===== src/rtl/led_arbiter.sv =====
// led_arbiter: four-source round-robin owner arbiter for one 8-bit LED bank.
//   An owner keeps the bank while it requests; under contention it is forced
//   to hand over after DWELL cycles, rotating circularly so nobody starves.
// Ports:
//   clk_25mhz  in   clock, all state on rising edge
//   rst_n      in   synchronous active-low reset
//   req[3:0]   in   per-source request
//   data[31:0] in   per-source LED pattern, source i on [8i+7:8i]
//   grant[3:0] out  registered one-hot owner (0 when idle)
//   led[7:0]   out  registered pattern of the owner (0 when idle)
//   busy       out  registered, equals |grant

// Per-source pattern gate: passes a source's byte only when it is selected.
module led_arbiter_lane (
  input  logic       sel_i,
  input  logic [7:0] pat_i,
  output logic [7:0] pat_o
);
  assign pat_o = sel_i ? pat_i : 8'h00;
endmodule

module led_arbiter #(
  parameter int unsigned DWELL = 32'd25000000
) (
  input  logic        clk_25mhz,
  input  logic        rst_n,
  input  logic [3:0]  req,
  input  logic [31:0] data,
  output logic [3:0]  grant,
  output logic [7:0]  led,
  output logic        busy
);
  localparam int unsigned NUM_SRC = 4;
  localparam logic [31:0] DWELL_M1 = 32'(DWELL - 32'd1);

  typedef enum logic {S_IDLE, S_HOLD} state_e;

  state_e      state_q, state_d;
  logic [1:0]  ptr_q, ptr_d;     // last owner; search starts one past it
  logic [31:0] cnt_q, cnt_d;
  logic [3:0]  grant_q, grant_d;
  logic [7:0]  led_q, led_d;
  logic        busy_q;

  logic [NUM_SRC-1:0][7:0] data_lanes;
  logic [NUM_SRC-1:0][7:0] lane_pat;
  logic [3:0]  others;
  logic [1:0]  idle_pick, rot_pick;

  // First set bit of r, searching circularly from index s (inclusive).
  // Walk downward so the closest hit overwrites the others.
  function automatic logic [1:0] first_from(input logic [3:0] r, input logic [1:0] s);
    logic [1:0] idx;
    first_from = s;
    for (int k = 3; k >= 0; k--) begin
      idx = s + 2'(k);
      if (r[idx]) first_from = idx;
    end
  endfunction

  assign data_lanes = data;
  // Owner masked out so a rotation search only sees genuine contenders.
  assign others     = req & ~(4'b0001 << ptr_q);
  assign idle_pick  = first_from(req, ptr_q + 2'd1);
  assign rot_pick   = first_from(others, ptr_q + 2'd1);

  always_comb begin
    state_d = state_q;
    ptr_d   = ptr_q;
    cnt_d   = cnt_q;
    grant_d = grant_q;
    case (state_q)
      S_IDLE: begin
        grant_d = 4'b0000;
        if (|req) begin
          state_d = S_HOLD;
          ptr_d   = idle_pick;
          cnt_d   = '0;
          grant_d = 4'b0001 << idle_pick;
        end
      end
      S_HOLD: begin
        // In HOLD ptr_q always names the current owner.
        if (!req[ptr_q]) begin
          state_d = S_IDLE;
          grant_d = 4'b0000;
        end else if (cnt_q < DWELL_M1) begin
          cnt_d = cnt_q + 32'd1;
        end else if (|others) begin
          ptr_d   = rot_pick;
          cnt_d   = '0;
          grant_d = 4'b0001 << rot_pick;
        end
        // else: dwell expired but uncontested, cnt stays saturated
      end
      default: begin
        state_d = S_IDLE;
        grant_d = 4'b0000;
      end
    endcase
  end

  // led follows the grant that will be registered on this edge.
  for (genvar g = 0; g < NUM_SRC; g++) begin : g_lane
    led_arbiter_lane u_lane (
      .sel_i (grant_d[g]),
      .pat_i (data_lanes[g]),
      .pat_o (lane_pat[g])
    );
  end

  always_comb begin
    led_d = 8'h00;
    for (int i = 0; i < NUM_SRC; i++) led_d = led_d | lane_pat[i];
  end

  always_ff @(posedge clk_25mhz) begin
    if (!rst_n) begin
      state_q <= S_IDLE;
      ptr_q   <= 2'd3;
      cnt_q   <= '0;
      grant_q <= 4'b0000;
      led_q   <= 8'h00;
      busy_q  <= 1'b0;
    end else begin
      state_q <= state_d;
      ptr_q   <= ptr_d;
      cnt_q   <= cnt_d;
      grant_q <= grant_d;
      led_q   <= led_d;
      busy_q  <= |grant_d;
    end
  end

  assign grant = grant_q;
  assign led   = led_q;
  assign busy  = busy_q;
endmodule


===== config.mk =====
export PLATFORM = asap7
export DESIGN_NAME = led_arbiter
export DESIGN_NICKNAME = d
export VERILOG_FILES = /design/src/rtl/led_arbiter.sv
export SDC_FILE = /design/constraint.sdc
export NUM_CORES = 1
export LEC_CHECK = 0
export ABC_CLOCK_PERIOD_IN_PS = 290
export BUFFER_PORTS_ARGS = -buffer_cell BUFx2_ASAP7_75t_R
export CORE_MARGIN = 1.5
export CORE_UTILIZATION = 56
export CORNER = BC
export DETAILED_ROUTE_END_ITERATION = 6
export PLACE_DENSITY = 0.92
export SKIP_CTS_REPAIR_TIMING = 1
export SYNTH_ARGS = -nofsm -noshare
export SYNTH_HDL_FRONTEND = slang
export SYNTH_SLANG_ARGS = --single-unit
export TNS_END_PERCENT = 10

===== constraint.sdc =====
# times in ps, capacitances in fF
create_clock -name clk_25mhz -period 290 [get_ports clk_25mhz]
set_input_delay 29 -clock clk_25mhz [delete_from_list [all_inputs] [get_ports clk_25mhz]]
set_output_delay 29 -clock clk_25mhz [all_outputs]
set_load 1 [all_outputs]

==> results of run 1 <==
==> final timing paths <==
kind / start / endpoint
worst max register to register: cnt_q[22] / led[0]
worst max-delay path: cnt_q[22] / led[0]
worst min register to register: cnt_q[5] / cnt_q[5]
worst min-delay path: data[23] / led[7]
==> where the power goes <==
part           total (mW)  leakage (nW)  internal, mW  switching [mW]
logic               0.168          17.8        0.0863          0.0813
clock network       0.112         0.446        0.0468          0.0656
registers           0.248          6.66         0.240         0.00839
==> flip-flops by register name, summed over array words and instances, names as in the netlist <==
signal   flops
busy         1
led          8
state_q      1
grant        4
cnt_q       25
ptr_q        2
==> layout make-up <==
| class | count | area share |
|---|---|---|
| inverter | 32 | 0.0347 |
| clock buffer | 6 | 0.0148 |
| timing repair buffer | 60 | 0.112 |
| multi-input combinational | 185 | 0.501 |
| tap | 56 | 0.0405 |
| sequential | 41 | 0.297 |
==> metrics by stage <==
step	std cells	total power [mW]	setup WS, ps
2_1_floorplan	271	0.386	15.3
3_3_place_gp	374	0.422	24.4
3_5_place_dp	374	0.424	21.6
4_1_cts	380	0.529	23.0
5_1_grt	380	0.543	13.8
6_report	380	0.528	21.0
==> layer usage <==
layer | part of all wire | up-vias | global-route usage
M1 | - | 1073 | -
M2 | 0.36 | 1366 | 0.138
M3 | 0.48 | 168 | 0.140
M4 | 0.084 | 36 | 0.0189
M5 | 0.068 | 0 | 0.0319
M6 | 0 | 0 | 0
M7 | 0 | - | 0
==> placed cells by master (no fill, tap or decap), types with 10 or more instances in the layout <==
cell       n
NAND2x1   13
BUFx2     55
INVx1     32
DFFHQNx1  41
NOR2x1    12
AND3x1    17
AND2x2    21
BUFx3     10
OR3x1     20
OAI21x1   12
OA211x2   10
==> cell usage after synthesis (9+ instances only) <==
library cell,n,area (um2)
BUFx2,11,0.802
AND2x2,21,1.84
OA211x2,10,1.17
NOR2x1,12,1.05
INVx1,32,1.40
AND3x1,17,1.49
NAND2x1,13,1.14
OR2x2,9,0.787
DFFHQNx1,41,12.0
AO22x1,9,1.18
OAI21x1,12,1.40
OR3x1,20,1.75
==> cells by family after synthesis <==
| group | after synthesis | synth area share |
|---|---|---|
| buffers and inverters | 45 | 0.0720 |
| AO/OA/AOI/OAI | 67 | 0.247 |
| XOR/XNOR | 9 | 0.0421 |
| AND/OR/NAND/NOR | 109 | 0.294 |
| flip-flops | 41 | 0.345 |
==> worst register-to-register path: stages, from the launching register on <==
cell and delay, ps:
DFFHQNx1 52, OR5x1 39, OAI21x1 11, AO32x1 22, BUFx3 19, AND3x1 22, AND3x1 21, AO221x1 36
AO22x1 23, AO222x2 19
==> metrics, run 1 <==
Lkg Pwr 24.9 nW; Cell Rows 28; most used cell, CP AND3x1; synthesized area 34.6 um2; critical path cell sequence OR5x1, OAI21x1, AO32x1, BUFx3, AND3x1, AND3x1, AO221x1, AO22x1, AO222x2; Tmin final 269 ps; Hold Slack 4.68 ps; area of the multi-input gates 20.2 um2; reg2reg setup slack 21 ps; HP Class in -> reg; worst slew pin tran 62.6 ps; number of global-route vias before repair 2465; hold path cells 2; status completed; WP depth 9; max-slew violations 0; Yosys warning total 1; RSZ-0062 raised after global routing no; drc violations 0; largest net degree at the start of global routing 23; Worst-Skew Late Latency 39 ps; Via density 6.96; Port Buf Inserts 50; Tcrit/Tclk final 0.927; setup TNS 0 ps; slew margin rel. 0.804; 1st-iter DRT viols 83; crit path max-delay cell type DFFHQNx1; worst path bufs/invs 1; WL final 658 um; post-synth cell types 33; asr flop ratio synth 0; CTS sink count 41; fin area 40.3 um2; WP data required 322 ps; arrival time worst endpoint 300 ps; Max-cap violations 0; Die Wd 10.9 um; Critical Path End Type flip-flop; Main synth FF type DFFHQNx1; final core occ 0.681; post-synthesis cell count 271; H-tree levels 2; Peak Freq 3720 MHz; Setup crit start kind flip-flop; Antenna diodes 0; WL M4 55 um; Top delay family on crit path compound AO/OA/AOI/OAI gates; total CTS buffers 5; DP Area 39.7 um2; Die Ht 10.9 um; FILL cells 304; root buf cell BUFx2; hpwl dp 523 um; Crit Path Category reg -> reg; final hold viol count 0; syn nets 309; Worst Reg2Reg Path Length in Cells 9; fraction of layout cells with a size suffix above 1 0.417; DRT antenna net count 0; Synth Area per Inst 0.128 um2; M3 Wirelength 317 um; first-pass GRT wire length 1090 um; maximum VDD drop 3.19 mV; final setup vio count 0; layout overhead on the synthesized area 16.3%; clock slew at reported path FFs 26 ps; GPL Wtd Cong 0.541; routed len/inst 1.73 um; CTS max path bufs 2; Ports 51; DIE AREA 118 um2; core area 59.2 um2; Power Density 13100 mW/mm2; sequential share of the synthesized area 0.345; DR vias 2643; initial core utilization 0.585; Slowest Stage Delay on Critical Path 52 ps; Final #Nets 363; Pre-Repair DR Iteration Count 4; M2 Wirelength 240 um; #FFs+latches synth 41; CTS tree done; clock skew 3.20 ps; GRT Util Overall 0.0680; CP max FO 10; Register Area 12.0 um2; Overflow after GRT 0
Note: power is estimated with default switching activity, not from simulation.
==> run 2, diff against run 1 <==
- CORE_UTILIZATION: 56 -> 54
- PLACE_DENSITY: 0.92 -> 0.9
==> metrics, run 2 (synthesized netlist as in run 1, its figures left out) <==
fin area 40.6 um2 (+0.87%); routed len/inst 1.68 um (-3.2%); Critical R2R Launch cnt_q[18]; CTS max path bufs 2 (unchanged); area of the multi-input gates 20.2 um2 (unchanged); Pre-Repair DR Iteration Count 4 (unchanged); core area 62.6 um2 (+5.7%); max reg flops 25 (unchanged); Via density 6.72 (-3.3%); Worst-Skew Late Latency 40 ps (about the same); GRT Util Overall 0.0644 (-0.00365); M2 Wirelength 247 um (+2.9%); number of global-route vias before repair 2409 (-2.3%); final hold viol count 0 (unchanged); setup TNS 0 ps (unchanged); WP data required 321 ps (about the same); clock power share 0.194 (-0.019); H-tree levels 2 (unchanged); root buf cell BUFx2; first-pass GRT wire length 1050 um (-3.0%); HP Start data[23]; 1st-iter DRT viols 72 (-13%); Peak Freq 3670 MHz (-1.4%); internal power 360 uW (-3.5%); Final #Nets 367 (+1.1%); drc violations 0 (unchanged); Sw Share 0.309 (+0.0145); CTS sink count 41 (unchanged); Comb pwr share 0.330 (+0.012); slew margin rel. 0.803 (-0.00178); HP Class in -> reg; commonest cells after routing, fill and taps aside BUFx2 (56), DFFHQNx1 (41), INVx1 (32), AND2x2 (21), OR3x1 (20); DIE AREA 121 um2 (+2.7%); Net Sw Power 161 uW (+3.4%); Antenna diodes 0 (unchanged); fraction of layout cells with a size suffix above 1 0.426 (+0.00887); total CTS buffers 5 (unchanged); WL final 649 um (-1.4%); DR vias 2602 (-1.6%); Tmin final 273 ps (+3.78 ps); max-slew violations 0 (unchanged); Post-Layout Cell Count 387 (+1.8%); Power Density 12800 mW/mm2 (-2.3%); final setup vio count 0 (unchanged); DP Area 40.1 um2 (+1.0%); WL M4 38 um (-31%); Lkg Pwr 25.2 nW (+1.3%); Register Area 12.0 um2 (unchanged); initial core utilization 0.554 (-0.0316); worst slew pin tran 63.2 ps (+0.569 ps); Die Wd 11.0 um (+1.3%); status completed; FILL cells 319 (+4.9%); clock slew at reported path FFs 27 ps (+2 ps); Ports 51 (unchanged); arrival time worst endpoint 304 ps (+4 ps); Overflow after GRT 0 (unchanged); Biggest register cnt_q; maximum VDD drop 2.77 mV (-13%); layout overhead on the synthesized area 17.3%; Flop pwr share 0.476 (+0.006); Cells after DPL 380 (+1.6%); largest net degree at the start of global routing 23 (unchanged); RSZ-0062 raised after global routing no; CP max FO 11 (+1); Port Buf Inserts 50 (unchanged); Tcrit/Tclk final 0.940 (+0.0130); CTS tree done; Setup crit start kind flip-flop; Cell Rows 29 (+3.6%); hpwl dp 521 um (-0.40%); M3 Wirelength 319 um (+0.63%); clock skew 4.01 ps (+0.813 ps); GPL Wtd Cong 0.542 (+0.18%); DRT antenna net count 0 (unchanged); Critical Path Start cnt_q[18]; Die Ht 11.0 um (+1.3%); Critical Path End Type flip-flop; Max-cap violations 0 (unchanged); commonest non-fill, non-tap cell in the layout BUFx2; Crit Path Category reg -> reg
-- run 2: changes by cell type in the layout (fill, tap and decap cells not counted), sizes merged --
| cell | previous run | this run |
|---|---|---|
| BUF | 66 | 70 |
| INV | 32 | 33 |
-- run 2: per-layer routing --
metal  vias up  GRT usage  part of all wire
M1        1081          -                 -
M2        1354      0.132              0.38
M3         126      0.135              0.49
M4          41     0.0135             0.059
M5           0     0.0309             0.068
M6           0          0                 0
M7           -          0                 0
-- run 2: critical path, cell delays in order (launching register included) --
cell and delay [ps]:
DFFHQNx1 56, OR5x1 26, OAI21x1 6, AO32x1 26, OA211x2 35, OR3x1 45
OR3x1 30, XOR2x2 25, AND2x2 14
-- run 2: worst paths after layout --
| path | endpoint | slack, ps | depth (start not counted) |
|---|---|---|---|
| setup / recovery | cnt_q[19] | 17 | 8 |
| hold / removal | led[7] | 4 | 2 |
| setup reg to reg | cnt_q[19] | 17 | 8 |
| hold reg to reg | cnt_q[5] | 47 | 2 |
-- run 2: power groups by stage --
| stage | clock network (mW) | logic, mW | registers (mW) |
|---|---|---|---|
| floorplan | 0 | 0.130 | 0.256 |
| global placement | 0 | 0.169 | 0.256 |
| detailed placement | 0 | 0.171 | 0.256 |
| CTS | 0.102 | 0.172 | 0.248 |
| global route | 0.107 | 0.180 | 0.249 |
| finish | 0.101 | 0.172 | 0.248 |
-- run 2: cell type report --
type | instances | share of cell area
Clock buffer | 6 | 0.0108
Clock inverter | 1 | 0.00251
Sequential cell | 41 | 0.294
Tap cell | 58 | 0.0416
Multi-Input combinational cell | 185 | 0.497
Timing Repair Buffer | 64 | 0.120
Inverter | 32 | 0.0344
-- run 2: stage by stage --
stage                     setup WS, ps  total power [mW]  hold slack (ps)   util
after CTS                         19.4             0.521             3.59  0.650
after detailed placement          17.1             0.428             46.1  0.641
after global routing              10.8             0.536             1.99  0.650
after global placement            23.7             0.425             45.4  0.641
final                             17.3             0.520             4.24  0.650
after floorplan                   15.3             0.386             36.2      -
==> run 3, diff against run 2 <==
- ABC_CLOCK_PERIOD_IN_PS: 290 -> 270
- clock period: 290 -> 270 ps (I/O delays scaled with it)
==> metrics, run 3 (synthesized netlist as in run 1, its figures left out) <==
first-pass GRT wire length 1120 um (+6.7%); CTS max path bufs 2 (unchanged); layout overhead on the synthesized area 23.2%; CP max FO 11 (unchanged); total CTS buffers 5 (unchanged); Lkg Pwr 28.4 nW (+12%); Port Buf Inserts 50 (unchanged); WL final 685 um (+5.5%); Peak Freq 3830 MHz (+4.4%); H-tree levels 2 (unchanged); Pre-Repair DR Iteration Count 4 (unchanged); Final #Nets 388 (+5.7%); Crit Path Category reg -> reg; Max-cap violations 0 (unchanged); WP data required 303 ps (-19 ps); CTS tree done; fraction of layout cells with a size suffix above 1 0.470 (+0.0446); area of the multi-input gates 20.3 um2 (+0.36%); FILL cells 316 (-0.94%); Ports 51 (unchanged); Power Density 13400 mW/mm2 (+4.8%); DRT antenna net count 0 (unchanged); Comb pwr share 0.331 (about the same); M3 Wirelength 305 um (-4.4%); final core occ 0.682 (+0.0326); uppermost layer routed M5; worst slew pin tran 60.6 ps (-2.54 ps); Worst-Skew Late Latency 40 ps (about the same); slew margin rel. 0.811 (+0.00794); Die Wd 11.0 um (unchanged); commonest cells after routing, fill and taps aside BUFx2 (59), DFFHQNx1 (39), INVx1 (32), BUFx3 (31); Die Ht 11.0 um (unchanged); DIE AREA 121 um2 (unchanged); Cells after DPL 394 (+3.7%); clock slew at reported path FFs 29 ps (about the same); Tmin final 261 ps (-11.6 ps); max reg flops 25 (unchanged); internal power 397 uW (+10%); 1st-iter DRT viols 73 (+1.4%); clock power share 0.207 (+0.013); root buf cell BUFx2; final hold viol count 0 (unchanged); arrival time worst endpoint 294 ps (-10 ps); RSZ-0062 raised after global routing no; GRT Util Overall 0.0680 (+0.00364); Post-Layout Cell Count 409 (+5.7%); hpwl dp 530 um (+1.6%); Biggest register cnt_q; M2 Wirelength 288 um (+17%); max-slew violations 0 (unchanged); Cell Rows 29 (unchanged); Flop pwr share 0.463 (-0.013); Setup crit start kind flip-flop; DR vias 2798 (+7.5%); commonest non-fill, non-tap cell in the layout BUFx2; core area 62.6 um2 (unchanged); initial core utilization 0.554 (unchanged); Antenna diodes 0 (unchanged); Tcrit/Tclk final 0.967 (+0.0266); Critical Path End Type flip-flop; Register Area 12.0 um2 (+0.24%); final setup vio count 0 (unchanged); status completed; GPL Wtd Cong 0.532 (-1.8%); HP Class in -> reg; WL M4 64 um (+68%); Net Sw Power 176 uW (+9.4%); Via density 6.84 (+1.7%); drc violations 0 (unchanged); CTS sink count 41 (unchanged); Overflow after GRT 0 (unchanged); clock skew 3.65 ps (-0.366 ps); Final Power 573 uW (+10%); largest net degree at the start of global routing 23 (unchanged); maximum VDD drop 3.92 mV (+42%); number of global-route vias before repair 2521 (+4.6%); routed len/inst 1.67 um (-0.13%); Sw Share 0.307 (-0.00200)
## run 3: through the flow
stage	setup slack (ps)	hold WS, ps	area [um2]	TNS (ps)
floorplan	-0.0441	34.2	34.6	-0.0441
global placement	6.31	45.4	41.4	0
detailed placement	1.92	45.5	41.4	0
CTS	3.66	0.232	42.0	0
global route	2.83	0.0349	42.7	0
finish	8.89	2.69	42.7	0
## run 3: per-layer routing
metal / vias up / track usage
M7: - / 0
M6: 0 / 0
M5: 0 / 0.0231
M4: 23 / 0.0174
M3: 165 / 0.120
M2: 1485 / 0.171
M1: 1125 / -
## run 3: final timing paths
kind	start	end	slack [ps]	depth (start not counted)
max	cnt_q[22]	cnt_q[12]	9	9
min	data[18]	led[2]	3	2
max reg2reg	cnt_q[22]	cnt_q[12]	9	9
min reg2reg	cnt_q[2]	cnt_q[2]	46	2
## run 3: power by group through the flow
stage               Clock, mW  Sequential (mW)  Combinational (mW)
floorplan                   0            0.275               0.140
global placement            0            0.274               0.184
detailed placement          0            0.274               0.187
CTS                     0.119            0.265               0.187
global route            0.126            0.266               0.198
finish                  0.118            0.265               0.189
## run 3: area by class of cell
class	count	share of cell area
clock inverter	1	0.00171
multi-input combinational	185	0.475
sequential	41	0.281
inverter	32	0.0328
tap	58	0.0396
timing repair buffer	85	0.157
clock buffer	7	0.0130
## run 3: worst max-delay path: stages, from the launching register on
cell and delay [ps]:
DFFHQNx2 51, BUFx3 16, NOR2x1 7, AND4x1 14, AO32x1 22, OA211x2 31
OR3x1 41, OR2x2 30, XOR2x2 25, AND2x2 14
